<file path="config.mk">
export PLATFORM = ihp-sg13g2
export DESIGN_NAME = bcd_dpd_packer
export DESIGN_NICKNAME = d
export VERILOG_FILES = /design/src/rtl/dpd_pkg.sv /design/src/rtl/dpd_encode.sv /design/src/rtl/bcd_dpd_packer.sv
export SDC_FILE = /design/constraint.sdc
export NUM_CORES = 1
export LEC_CHECK = 0
export BUFFER_PORTS_ARGS = -buffer_cell sg13g2_buf_4
export CAP_MARGIN = 20
export CORE_MARGIN = 24
export CORE_UTILIZATION = 30
export DETAILED_ROUTE_END_ITERATION = 10
export GPL_TIMING_DRIVEN = 0
export PLACE_DENSITY_LB_ADDON = 0.15
export RECOVER_POWER = 50
export SETUP_SLACK_MARGIN = 0.3
export SLEW_MARGIN = 40
export SYNTH_ARGS = -nofsm -noshare
export SYNTH_HDL_FRONTEND = slang
export SYNTH_SLANG_ARGS = --single-unit
</file>
<file path="constraint.sdc">
create_clock -name clk -period 3.3 [get_ports clk]
set_clock_uncertainty 0.2 [all_clocks]
set_input_delay 0.33 -clock clk [delete_from_list [all_inputs] [get_ports clk]]
set_output_delay 0.33 -clock clk [all_outputs]
set_load 0.01 [all_outputs]
</file>
<file path="src/rtl/dpd_pkg.sv">
// Shared widths, constants and collector state encoding for the BCD-to-DPD packer.
package dpd_pkg;

    localparam int DIGIT_W  = 4;
    localparam int DECLET_W = 10;
    localparam int GROUP_W  = 3 * DIGIT_W;

    localparam logic [DIGIT_W-1:0] BCD_MAX = 4'd9;

    typedef enum logic [1:0] {
        D0 = 2'd0,
        D1 = 2'd1,
        D2 = 2'd2
    } coll_state_e;

    // Non-BCD codes are replaced by zero before they enter a group.
    function automatic logic [DIGIT_W-1:0] sanitize_digit(input logic [DIGIT_W-1:0] d);
        logic [DIGIT_W-1:0] r;
        if (d > BCD_MAX) begin
            r = 4'd0;
        end else begin
            r = d;
        end
        return r;
    endfunction

endpackage

</file>
<file path="src/rtl/dpd_encode.sv">
// Combinational IEEE 754 BCD-to-DPD encoder: three BCD digits (hundreds in the top nibble) to one declet.
module dpd_encode
    import dpd_pkg::*;
(
    input  logic [GROUP_W-1:0]  bcd_i,
    output logic [DECLET_W-1:0] declet_o
);

    logic a_s, b_s, c_s, d_s;
    logic e_s, f_s, g_s, h_s;
    logic i_s, j_s, k_s, m_s;

    assign {a_s, b_s, c_s, d_s} = bcd_i[11:8];
    assign {e_s, f_s, g_s, h_s} = bcd_i[7:4];
    assign {i_s, j_s, k_s, m_s} = bcd_i[3:0];

    // Select the packing pattern by which digits are large (8 or 9).
    always_comb begin
        declet_o = 10'd0;
        case ({a_s, e_s, i_s})
            3'b000:  declet_o = {b_s, c_s, d_s, f_s, g_s, h_s, 1'b0, j_s, k_s, m_s};
            3'b001:  declet_o = {b_s, c_s, d_s, f_s, g_s, h_s, 1'b1, 1'b0, 1'b0, m_s};
            3'b010:  declet_o = {b_s, c_s, d_s, j_s, k_s, h_s, 1'b1, 1'b0, 1'b1, m_s};
            3'b011:  declet_o = {b_s, c_s, d_s, 1'b1, 1'b0, h_s, 1'b1, 1'b1, 1'b1, m_s};
            3'b100:  declet_o = {j_s, k_s, d_s, f_s, g_s, h_s, 1'b1, 1'b1, 1'b0, m_s};
            3'b101:  declet_o = {f_s, g_s, d_s, 1'b0, 1'b1, h_s, 1'b1, 1'b1, 1'b1, m_s};
            3'b110:  declet_o = {j_s, k_s, d_s, 1'b0, 1'b0, h_s, 1'b1, 1'b1, 1'b1, m_s};
            3'b111:  declet_o = {1'b0, 1'b0, d_s, 1'b1, 1'b1, h_s, 1'b1, 1'b1, 1'b1, m_s};
            default: declet_o = 10'd0;
        endcase
    end

endmodule

</file>
<file path="src/rtl/bcd_dpd_packer.sv">
// Collects BCD digits into groups of three, encodes each group as a DPD declet
// and queues the declets in a small FIFO with valid/ready output handshake.
module bcd_dpd_packer
    import dpd_pkg::*;
#(
    parameter int FIFO_DEPTH = 2,
    parameter int CNT_W      = 10
) (
    input  logic                clk,
    input  logic                reset,
    input  logic                in_valid,
    input  logic [DIGIT_W-1:0]  in_digit,
    output logic                in_ready,
    input  logic                flush,
    output logic                out_valid,
    output logic [DECLET_W-1:0] out_declet,
    input  logic                out_ready,
    output logic                err,
    output logic [CNT_W-1:0]    count
);

    localparam int              PTR_W   = $clog2(FIFO_DEPTH);
    localparam logic [PTR_W:0]  DEPTH_C = (PTR_W + 1)'(FIFO_DEPTH);

    coll_state_e          state_q, state_d;
    logic [DIGIT_W-1:0]   hund_q, hund_d;
    logic [DIGIT_W-1:0]   tens_q, tens_d;
    logic [DIGIT_W-1:0]   digit_s;
    logic                 accept_s;
    logic                 full_s;
    logic                 flush_ok_s;
    logic                 push_s;
    logic                 pop_s;
    logic [GROUP_W-1:0]   group_s;
    logic [DECLET_W-1:0]  declet_s;

    logic [DECLET_W-1:0]  mem_q [FIFO_DEPTH];
    logic [PTR_W-1:0]     wr_q;
    logic [PTR_W-1:0]     rd_q;
    logic [PTR_W:0]       occ_q, occ_d;
    logic                 out_valid_q;
    logic                 err_q;
    logic [CNT_W-1:0]     count_q;

    assign full_s     = (occ_q == DEPTH_C);
    assign in_ready   = ~full_s;
    assign accept_s   = in_valid & ~full_s;
    assign flush_ok_s = flush & ~full_s;
    assign digit_s    = sanitize_digit(in_digit);
    assign pop_s      = out_valid_q & out_ready;

    assign out_valid  = out_valid_q;
    assign out_declet = mem_q[rd_q];
    assign err        = err_q;
    assign count      = count_q;

    dpd_encode u_encode (
        .bcd_i    (group_s),
        .declet_o (declet_s)
    );

    // Collector state register.
    always_ff @(posedge clk or negedge reset) begin
        if (!reset) begin
            state_q <= D0;
        end else begin
            state_q <= state_d;
        end
    end

    // Collector next state: a digit advances, a push (full group or effective flush) returns to D0.
    always_comb begin
        state_d = state_q;
        case (state_q)
            D0: begin
                if (accept_s && !flush) begin
                    state_d = D1;
                end else begin
                    state_d = D0;
                end
            end
            D1: begin
                if (accept_s && !flush) begin
                    state_d = D2;
                end else if (accept_s || flush_ok_s) begin
                    state_d = D0;
                end else begin
                    state_d = D1;
                end
            end
            D2: begin
                if (accept_s || flush_ok_s) begin
                    state_d = D0;
                end else begin
                    state_d = D2;
                end
            end
            default: state_d = D0;
        endcase
    end

    // Collector outputs: digit holding, group assembly and push request.
    always_comb begin
        hund_d  = hund_q;
        tens_d  = tens_q;
        push_s  = 1'b0;
        group_s = 12'd0;
        case (state_q)
            D0: begin
                if (accept_s && flush) begin
                    push_s  = 1'b1;
                    group_s = {digit_s, 8'd0};
                end else if (accept_s) begin
                    hund_d  = digit_s;
                end else begin
                    push_s  = 1'b0;
                end
            end
            D1: begin
                if (accept_s && flush) begin
                    push_s  = 1'b1;
                    group_s = {hund_q, digit_s, 4'd0};
                    hund_d  = 4'd0;
                end else if (accept_s) begin
                    tens_d  = digit_s;
                end else if (flush_ok_s) begin
                    push_s  = 1'b1;
                    group_s = {hund_q, 8'd0};
                    hund_d  = 4'd0;
                end else begin
                    push_s  = 1'b0;
                end
            end
            D2: begin
                // A coincident flush is irrelevant here: the accept already closes the group.
                if (accept_s) begin
                    push_s  = 1'b1;
                    group_s = {hund_q, tens_q, digit_s};
                    hund_d  = 4'd0;
                    tens_d  = 4'd0;
                end else if (flush_ok_s) begin
                    push_s  = 1'b1;
                    group_s = {hund_q, tens_q, 4'd0};
                    hund_d  = 4'd0;
                    tens_d  = 4'd0;
                end else begin
                    push_s  = 1'b0;
                end
            end
            default: begin
                hund_d = 4'd0;
                tens_d = 4'd0;
            end
        endcase
    end

    // Held digit registers.
    always_ff @(posedge clk or negedge reset) begin
        if (!reset) begin
            hund_q <= 4'd0;
            tens_q <= 4'd0;
        end else begin
            hund_q <= hund_d;
            tens_q <= tens_d;
        end
    end

    // FIFO occupancy next value from simultaneous push/pop.
    always_comb begin
        occ_d = occ_q;
        case ({push_s, pop_s})
            2'b10:   occ_d = occ_q + (PTR_W + 1)'(1);
            2'b01:   occ_d = occ_q - (PTR_W + 1)'(1);
            default: occ_d = occ_q;
        endcase
    end

    // FIFO storage, pointers and registered valid flag.
    always_ff @(posedge clk or negedge reset) begin
        if (!reset) begin
            for (int k = 0; k < FIFO_DEPTH; k++) begin
                mem_q[k] <= {DECLET_W{1'b0}};
            end
            wr_q        <= {PTR_W{1'b0}};
            rd_q        <= {PTR_W{1'b0}};
            occ_q       <= {(PTR_W + 1){1'b0}};
            out_valid_q <= 1'b0;
        end else begin
            if (push_s) begin
                mem_q[wr_q] <= declet_s;
                wr_q        <= wr_q + PTR_W'(1);
            end
            if (pop_s) begin
                rd_q <= rd_q + PTR_W'(1);
            end
            occ_q       <= occ_d;
            out_valid_q <= (occ_d != {(PTR_W + 1){1'b0}});
        end
    end

    // Sticky error flag and wrapping push counter.
    always_ff @(posedge clk or negedge reset) begin
        if (!reset) begin
            err_q   <= 1'b0;
            count_q <= {CNT_W{1'b0}};
        end else begin
            if (accept_s && (in_digit > BCD_MAX)) begin
                err_q <= 1'b1;
            end
            if (push_s) begin
                count_q <= count_q + CNT_W'(1);
            end
        end
    end

endmodule

</file>
Word level (Yosys, flattened, before mapping)
Cells that the tools add are included.
- register bits: 46
- input bits: 9
- logic and storage cells: 93
- $add $sub $neg: 5
- reduce and logical (&&, ||, !) cells: 11
- magnitude comparators: 4
- muxes and demuxes: 37
- bitwise operators: 7
- equal/unequal tests: 18
- operators by type and width (kind ; number):
    10-bit one-hot mux with 8 select lines ; 1
    12-bit two-way mux ; 6
    10-bit two-way mux ; 4
    4-bit two-way mux ; 9
    12-bit one-hot mux with 3 select lines ; 1
    4-bit one-hot mux with 3 select lines ; 2
    20-bit bitwise mux ; 1
    3-bit == test, second input constant ; 4
    10-bit by 1-bit adder with 10-bit output, second input constant ; 1
    10-bit demux with 1-bit select ; 1
    2-bit != test, second input constant ; 4
    1-bit two-way mux ; 7
    2-bit == test, second input constant ; 3
    3-bit by 2-bit == test with 1-bit output, second input constant ; 2
    3-bit != test, second input constant ; 2
    2-bit one-hot mux with 3 select lines ; 1
    2-bit by 1-bit == test with 1-bit output, second input constant ; 2
    2-bit greater-or-equal comparator, second input constant ; 2
    4-bit greater-than comparator, second input constant ; 1
    1-bit logical AND ; 4
    2-bit two-way mux ; 2
    1-bit NOT with 2-bit output ; 2
    2-bit one-hot mux with 2 select lines ; 1
    4-bit AND reduction ; 1
    other kinds (14) ; 18

Logic depth before layout (Yosys ltp)
Gate-level depths: netlist of run 1.
- depth after elaboration: 10
- gate-level depth with buffers: 9
- depth with buffers taken out: 7

Cells and area by module
A second synthesis of run 1 with hierarchy kept.
- cell total of the unflattened synthesis: 240
- area, all modules: 4450.7 µm²
- by module, submodules not included (module ; area an instance (µm²) ; times used ; cells each):
    bcd_dpd_packer ; 4189.4 ; 1 ; 213
    dpd_encode ; 261.3 ; 1 ; 27

Worst setup path after synthesis of run 1
No wires, ideal clock.
- kind: input -> register
- from: input port in_valid
- to: register count_q[9] (netlist: count[9])
- arrival time: 1181 ps
- setup slack: 1796 ps
- setup time: 123 ps
- buffers on the path: 2
- stages on the path: 8
- required time: 2977 ps
- cells stage by stage: o21ai_1 -> o21ai_1 -> and2_1 -> buf_8 -> and4_1 -> buf_8 -> nand4_1 -> xnor2_1
- longest elaborated chain between the ends: 4
- elaborated cells on any way between the ends: 7
- those cells by class: mux (5); bitwise (1); reduce/logical (1)
- RTL lines (element ; line ; RTL):
    start: declaration ; bcd_dpd_packer.sv:11 ; input logic in_valid,
    1-bit bitwise AND (*) ; bcd_dpd_packer.sv:47 ; assign accept_s = in_valid & ~full_s;
    1-bit two-way mux or 1-bit logical AND (tied branches) ; bcd_dpd_packer.sv:124, bcd_dpd_packer.sv:110, bcd_dpd_packer.sv:120 ;
    1-bit two-way mux (on tied branches) ; bcd_dpd_packer.sv:120, bcd_dpd_packer.sv:110 ;
    1-bit one-hot mux with 3 select lines (*) ; bcd_dpd_packer.sv:108 ; case (state_q)
    end signal: assignment ; bcd_dpd_packer.sv:205 ; count_q <= {CNT_W{1'b0}};
    end signal: assignment ; bcd_dpd_packer.sv:211 ; count_q <= count_q + CNT_W'(1);
    end: declaration ; bcd_dpd_packer.sv:43 ; logic [CNT_W-1:0] count_q;
Every way passes the cells marked *; elsewhere a longest branch is shown, timed or not.
A chain may end at the register's enable or synchronous reset.

Final worst setup path of run 1
- from: register occ_q[1]
- to: register mem_q[16] (netlist bit)
- longest elaborated chain between the ends: 10
- elaborated cells on any way between the ends: 28
- those cells by class: eq/ne (8); mux (15); bitwise (3); reduce/logical (2)
- RTL lines (element ; line ; RTL):
    start: declaration ; bcd_dpd_packer.sv:40 ; logic [PTR_W:0] occ_q, occ_d;
    start signal: assignment ; bcd_dpd_packer.sv:186 ; occ_q <= {(PTR_W + 1){1'b0}};
    2-bit == test (*) ; bcd_dpd_packer.sv:45 ; assign full_s = (occ_q == DEPTH_C);
    1-bit NOT (*) ; bcd_dpd_packer.sv:47, bcd_dpd_packer.sv:48 ;
    1-bit bitwise AND ; bcd_dpd_packer.sv:48 ; assign flush_ok_s = flush & ~full_s;
    12-bit two-way mux ; bcd_dpd_packer.sv:126 ; end else if (flush_ok_s) begin
    12-bit two-way mux ; bcd_dpd_packer.sv:124 ; end else if (accept_s) begin
    12-bit two-way mux ; bcd_dpd_packer.sv:120 ; if (accept_s && flush) begin
    12-bit one-hot mux with 3 select lines ; bcd_dpd_packer.sv:108 ;
    3-bit == test (tied with other cells) ; dpd_encode.sv:20 ; case ({a_s, e_s, i_s})
    10-bit one-hot mux with 8 select lines ; dpd_encode.sv:20 ;
    20-bit bitwise mux ; bcd_dpd_packer.sv:190 ; mem_q[wr_q] <= declet_s;
    end signal: indexed assignment ; bcd_dpd_packer.sv:182 ; mem_q[k] <= {DECLET_W{1'b0}};
    end signal: indexed assignment ; bcd_dpd_packer.sv:190 ;
    end: declaration ; bcd_dpd_packer.sv:37 ; logic [DECLET_W-1:0] mem_q [FIFO_DEPTH];
Every way passes the cells marked *; elsewhere a longest branch is shown, timed or not. The select of a mux whose other input is x is not followed.

==> impl_results.md, run 1 <==
- DIE AREA: 28500 um2
- Core area: 14100 um2
- Endpoints failing setup: 0
- PostCTS Resize Cnt: 0
- Clk buf depth: 2
- Count of different cell masters after synthesis: 32
- H-tree levels: 3
- Register area share after synthesis: about half
- Post-detail-place hpwl: 6.32 mm
- GR Util Metal3: roughly 7%
- Die Span X: 169 um
- WL final: 7.97 mm
- Fin worst setup slack: 1.32 ns
- R2R cell count: 11
- Die Span Y: 169 um
- Status: finished, final reports clean
- Final weighted congestion in routability-driven placement: ~0.48
- Site Rows: 31
- Post-synthesis cell count: 244
- DRC viols: 0
- Class of the most critical setup path: register to register
- Vias: between 1500 and 2000
- Sw frac: 24.4%
- Startpoint Class: register
- Net switching power: 0.464 mW
- Largest area contributor in the netlist: dfrbpq_1
- Clock network fraction of design power: 11.7%
- Critical path arrival: 1.89 ns
- Slew HR: approximately 85%
- Hold Path Stages: 1
- Grt ovf: 0
- Min-delay worst type: register to register
- Power Dens Cells: 377 nW/um2
- Worst slew pin tran: 0.384 ns
- Starting Density: between 30% and 40%
- Worst Hold Endpoint: count[9]
- FMAX: about 0.5 GHz
- Dpl ws: 1.33 ns
- Clock sinks: 46
- First-pass GRT wire length: 12.7 mm
- Setup bufs post-CTS: 0
- Cell Int Power: roughly 1.4 mW
- IO Count: 32
- Flop2flop setup slack: 1.32 ns
- CP required: 3.21 ns
- Total Negative Setup Slacks: 0 ns
- Largest net degree at the start of global routing: 9
- Hold path startpoint: count[9]
- Antenna Nets Post-Route: 0
- Slew Viols, Final: 0
- Metal2 Resource Use GR: 9.30%
- DRT iter0 DRCs: just under 70
- Hold buffer count at cts: 0
- CP endpoint kind: register
- Pins over their fanout limit: 0
- Total track usage: 4.02%
- CP max FO: 8
- Worst-Skew Late Latency: 0.23 ns
- Initial antenna violation count: 0
- Clock Tree Root: buf_4
- DRT Pass-1 Iters: 4
- Seq pwr share: 57.8%
- Seq cells post-synth: 46
- Final period utilization: 60.0%
- Layout cell share with drive strength beyond 1: 12.6%
- Avg Cell Area, Syn: 17.9 um2
- PortBufs: 31
- Clock slew at reported path FFs: 0.04 ns
- Nets: ~310
- Gate power share: a little under a third
- Synth-to-Final Area Change: 15.1%
- Vias in the first global route: slightly above 2000
- Worst vdd ir: about 4300 uV
- Vias per cell: 6.01
- Total CTS buffers: 9
- Synth Warn #: 1
- Layout fillers: 910
- GRT Metal4 Usage: 0%
- Worst reg2reg path startpoint: occ_q[1]
- Worst R2R End: mem_q[16]
- Top cells by area, synth: dfrbpq_1, mux2_1, o21ai_1
- Tapcell Cnt: 0
- Final Hold Violating Endpoints: 0
- Syn Nets: ~250
- N_diodes: 0
- Synth Cell Area: 4380 um2
- Max_cap viols: 0
- Post-synth top area share: 51.5%
- Global route hottest layer: Metal2
- Minimum clock period: 1.98 ns
- CTS tree: built
- Leak pwr: 590 nW
- RSZ-0062 raised after global routing: no
- Drt wl/cell: 26.4 um
-- cell type report --
class | instances | area, um2 | share of cell area (%)
clock buffer | 9 | 131 | 2.59
buffer | 9 | 142 | 2.81
clock inverter | 2 | 10.9 | 0.216
sequential | 46 | 2250 | 44.7
timing repair buffer | 47 | 523 | 10.4
inverter | 4 | 27.2 | 0.540
multi-input combinational | 185 | 1950 | 38.7
-- synth_stat cells --
library cell,number
a21oi_1,15
buf_1,2
nand3_1,4
and4_1,2
nand2_1,27
nand3b_1,1
dfrbpq_1,46
xnor2_1,13
xor2_1,2
o21ai_1,24
a21o_1,2
nand2b_1,4
buf_2,2
nor2_1,23
inv_4,1
a221oi_1,1
or3_1,1
and2_1,9
nor3_1,8
or2_1,3
nor2_2,2
nand4_1,4
buf_4,1
nor2b_2,2
buf_8,4
nand2b_2,2
a22oi_1,9
nor2b_1,2
nor4_1,1
mux2_1,22
inv_1,3
and3_1,2
-- cell usage in the layout, fill, tap and decap left out, types with 2 or more instances in the layout --
| cell type | instances |
|---|---|
| buf_2 | 2 |
| nor2b_1 | 3 |
| or2_1 | 3 |
| dfrbpq_1 | 46 |
| nand4_1 | 4 |
| xor2_1 | 2 |
| o21ai_1 | 24 |
| inv_1 | 5 |
| xnor2_1 | 13 |
| nand2b_1 | 4 |
| a21o_1 | 2 |
| and2_1 | 9 |
| nor3_1 | 8 |
| a22oi_1 | 9 |
| nand2b_2 | 2 |
| nand2_1 | 27 |
| dlygate4sd2_1 | 9 |
| nand3_1 | 4 |
| buf_1 | 24 |
| nor2_1 | 23 |
| a21oi_1 | 15 |
| and3_1 | 2 |
| buf_4 | 26 |
| and4_1 | 2 |
| buf_8 | 4 |
| mux2_1 | 22 |
| nor2_2 | 2 |
-- worst max-delay path, cell delays in order, from the launching register on --
cell	delay [ns]
dfrbpq_1	0.20
nor2b_1	0.14
dlygate4sd2_1	0.24
buf_1	0.19
inv_4	0.06
buf_8	0.08
buf_1	0.13
and2_1	0.12
a221oi_1	0.18
o21ai_1	0.09
a22oi_1	0.12
mux2_1	0.12
-- power by group through the flow --
stage | registers (mW) | logic [mW] | clock network, mW
floorplan | 1.10 | 0.382 | 0
global placement | 1.11 | 0.600 | 0
detailed placement | 1.12 | 0.613 | 0
CTS | 1.11 | 0.615 | 0.233
global route | 1.12 | 0.649 | 0.254
finish | 1.10 | 0.578 | 0.223
-- state kept, by name, indices dropped and copies added, names as in the netlist, 2 cells and up --
signal,count
mem_q,20
count,10
hund_q,4
tens_q,4
occ_q,2
state_q,2
-- per-layer routing --
| metal | vias to the layer above | routed length [um] |
|---|---|---|
| Metal5 | - | 24 |
| Metal4 | 2 | 45 |
| Metal3 | 20 | 3860 |
| Metal2 | 791 | 4050 |
| Metal1 | 1002 | - |
-- per-stage QoR --
| step | util, % | area [um2] | hold WS, ns | total power [mW] | cells |
|---|---|---|---|---|---|
| after floorplan | - | 4380 | 0.0626 | 1.48 | 244 |
| after global placement | 34.2 | 4830 | 0.0732 | 1.71 | 275 |
| after detailed placement | 35.0 | 4940 | 0.0780 | 1.73 | 291 |
| after CTS | 36.0 | 5080 | 0.0914 | 1.95 | 302 |
| after global routing | 35.7 | 5040 | 0.0999 | 2.02 | 302 |
| final | 35.7 | 5040 | 0.0808 | 1.90 | 302 |
-- worst max path at each step --
stage,from,endpoint,slack [ns],cells past startpoint
floorplan,in_valid,count[9],1.80,8
global placement,in_valid,mem_q[14],1.59,8
detailed placement,flush,mem_q[17],1.33,10
CTS,occ_q[1],mem_q[16],1.45,11
global route,occ_q[0],mem_q[16],1.15,10
finish,occ_q[1],mem_q[16],1.32,11
-- cell families after synthesis --
group	Yosys count	synth area share, %
XOR/XNOR	15	4.98
AO/OA/AOI/OAI	51	11.2
flip-flops	46	51.5
buffers and inverters	13	3.86
AND/OR/NAND/NOR	97	19.3
multiplexers	22	9.12
No activity file was read; power rests on OpenSTA's default activity.
==> run 2: changes to the inputs <==
--- a/config.mk
+++ b/config.mk
@@ -5,6 +5,7 @@
 export SDC_FILE = /design/constraint.sdc
 export NUM_CORES = 1
 export LEC_CHECK = 0
+export ABC_AREA = 1
 export BUFFER_PORTS_ARGS = -buffer_cell sg13g2_buf_4
 export CAP_MARGIN = 20
 export CORE_MARGIN = 24
==> constraint.sdc (replaced) <==
create_clock -name clk -period 2.08 [get_ports clk]
set_clock_uncertainty 0.2 [all_clocks]
set_input_delay 0.208 -clock clk [delete_from_list [all_inputs] [get_ports clk]]
set_output_delay 0.208 -clock clk [all_outputs]
set_load 0.01 [all_outputs]
==> impl_results.md, run 2 <==
- Register bank with the most flops: mem_q
- Drt wl/cell: 23.8 um (-10%)
- Final period utilization: 82.2% (+22 points)
- Vias: 1977 (+8.9%)
- Finished Layout Cells: 352 (+17%)
- Synth-to-Final Area Change: 16.4%
- Commonest cells post-synth: nand2_1, dfrbpq_1, inv_1, nor2_1, o21ai_1
- Startpoint Class: register
- Leak pwr: 583 nW (-1.2%)
- Antenna Nets Post-Route: 0 (unchanged)
- Commonest non-fill, non-tap cell in the layout: nand2_1
- Endpoints failing setup: 0 (unchanged)
- DRT Pass-1 Iters: 4 (unchanged)
- Nets: 361 (+16%)
- Clock sinks: 46 (unchanged)
- CP max FO: 8 (unchanged)
- Post-detail-place hpwl: 6.34 mm (+0.21%)
- Largest net degree at the start of global routing: 9 (unchanged)
- Slew HR: 89.5% (+4.9 points)
- Status: finished, final reports clean
- Total CTS buffers: 9 (unchanged)
- PortBufs: 31 (unchanged)
- Minimum clock period: 1.71 ns (-0.270 ns)
- DIE AREA: 28500 um2 (about the same)
- Total Negative Setup Slacks: 0 ns (unchanged)
- CP required: 2.00 ns (-1.21 ns)
- CTS tree: built
- Post-route total power: 3.01 mW (+59%)
- Top cells by area, synth: dfrbpq_1, nand2_1, mux2_1
- Cell Int Power: 2.20 mW (+53%)
- Die Span X: 169 um (about the same)
- Synth Flop Type: dfrbpq_1
- Vias in the first global route: 2049 (+1.2%)
- Seq cells post-synth: 46 (unchanged)
- Number of flip-flops in the largest register: 20 (unchanged)
- Clock network fraction of design power: 12.0% (+0.3 points)
- R2R cell count: 13 (+2)
- Fin worst setup slack: 0.370 ns (-0.950 ns)
- Gate power share: 31.0% (+0.5 points)
- Seq pwr share: 57.0% (-0.8 points)
- Hold Path Stages: 4 (+3)
- Final Hold Violating Endpoints: 0 (unchanged)
- Fin area: 5100 um2 (+1.2%)
- Hold buffer count at cts: 0 (unchanged)
- Clock Tree Root: buf_4
- Vias per cell: 5.62 (-6.5%)
- Post-synth top area share: 51.5% (about the same)
- Dpl cell area: 4920 um2 (-0.51%)
- Post-synthesis cell count: 287 (+18%)
- IO Count: 32 (unchanged)
- Layout cell share with drive strength beyond 1: 15.3% (+2.8 points)
- Power Dens Cells: 591 nW/um2 (+57%)
- FMAX: 0.585 GHz (+16%)
- Initial antenna violation count: 0 (unchanged)
- WL final: 8.36 mm (+4.9%)
- Slew Viols, Final: 0 (unchanged)
- Synth Cell Area: 4380 um2 (about the same)
- Max_cap viols: 0 (unchanged)
- N_diodes: 0 (unchanged)
- RSZ-0062 raised after global routing: no
- Largest area contributor in the netlist: dfrbpq_1
- Layout fillers: 923 (+1.4%)
- DRC viols: 0 (unchanged)
- DRT iter0 DRCs: 78 (+15%)
- Final weighted congestion in routability-driven placement: 0.480 (-0.68%)
- Register area share after synthesis: 51.5% (about the same)
- Site Rows: 31 (unchanged)
- Tapcell Cnt: 0 (unchanged)
- Starting Density: 31.0% (about the same)
- Die Span Y: 169 um (about the same)
- Count leader, synth: nand2_1
- Grt ovf: 0 (unchanged)
- Core area: 14100 um2 (unchanged)
- Dpl ws: 0.162 ns (-1.17 ns)
- Pins over their fanout limit: 0 (unchanged)
- Syn Nets: 296 (+17%)
- Worst slew pin tran: 0.262 ns (-0.122 ns)
- Clk buf depth: 2 (unchanged)
- Class of the most critical setup path: register to register
- Placed cell count: 330 (+13%)
- Final core utilization: 36.1% (+0.44 points)
- Worst-Skew Late Latency: 0.23 ns (about the same)
- Most frequent cells in the layout: nand2_1, dfrbpq_1, inv_1
- Avg Cell Area, Syn: 15.3 um2 (-15%)
- Min-delay worst type: input pin to register
- Sw frac: 27.1% (+2.7 points)
- First-pass GRT wire length: 13.0 mm (+2.6%)
- Critical path arrival: 1.63 ns (-0.26 ns)
- Clock slew at reported path FFs: 0.05 ns (about the same)
- Total track usage: 4.16% (+0.14 points)
- H-tree levels: 3 (unchanged)
- Min Hold Slack: 0.0325 ns (-0.0483 ns)
- Worst vdd ir: 3670 uV (-15%)
- Count of different cell masters after synthesis: 23 (-28%)
- Net switching power: 0.816 mW (+76%)
- CP endpoint kind: register
- Synth Warn #: 1 (unchanged)
-- run 2: final cells by class --
class                      instances  area [um2]  share of cell area [%]
inverter                          37         220                    4.31
clock buffer                       9         131                    2.56
timing repair buffer              54         584                    11.5
clock inverter                     2        10.9                   0.214
sequential                        46        2250                    44.2
buffer                             3        54.4                    1.07
multi-input combinational        201        1850                    36.2
-- run 2: power groups by stage --
| stage | Sequential (mW) | Clock [mW] | Combinational (mW) |
|---|---|---|---|
| after floorplan | 1.72 | 0 | 0.564 |
| after global placement | 1.74 | 0 | 0.907 |
| after detailed placement | 1.74 | 0 | 0.930 |
| after CTS | 1.72 | 0.376 | 0.941 |
| after global routing | 1.75 | 0.413 | 1.05 |
| final | 1.72 | 0.361 | 0.934 |
-- run 2: cell families (layout without fill, tap and decap cells) --
kind of cell / count (synthesis) / in the layout / share of synthesized area, %
compound gates: 31 / 31 / 6.71
xor+xnor: 12 / 12 / 3.98
buf+inv: 40 / 105 / 6.26
flops: 46 / 46 / 51.5
mux: 11 / 11 / 4.56
simple gates: 147 / 147 / 27.1
-- run 2: per-layer routing --
| metal | GRT usage (%) | up-vias | wire length (um) |
|---|---|---|---|
| Metal1 | - | 1072 | - |
| Metal2 | 10.4 | 895 | 4520 |
| Metal3 | 6.65 | 10 | 3750 |
| Metal4 | 0 | 0 | 100 |
| Metal5 | 0 | - | 0 |
-- run 2: path summary, 6_finish.rpt --
check	startpoint	end	slack [ns]
max in group asynchronous	reset	mem_q[17]	0.95
min in group asynchronous	reset	count[6]	0.39
setup reg to reg	occ_q[0]	mem_q[15]	0.37
setup / recovery	occ_q[0]	mem_q[15]	0.37
hold reg to reg	count[9]	count[9]	0.08
hold / removal	in_digit[3]	hund_q[1]	0.03
-- run 2: what timing repair did --
item                       CTS  global route
pin swaps                    0             4
setup buffers                0            11
setup endpoints to repair   15            16
resized for setup            3             1
-- run 2: worst max-delay path, cell delays in order (launching register included) --
cell      delay, ns
dfrbpq_1       0.24
inv_2          0.04
nand2_1        0.07
nand2_1        0.11
nor2_2         0.11
nand2_2        0.10
nand2_2        0.09
buf_4          0.14
inv_4          0.05
nor2_2         0.11
buf_8          0.10
buf_2          0.13
nand2_1        0.08
nand2_1        0.04
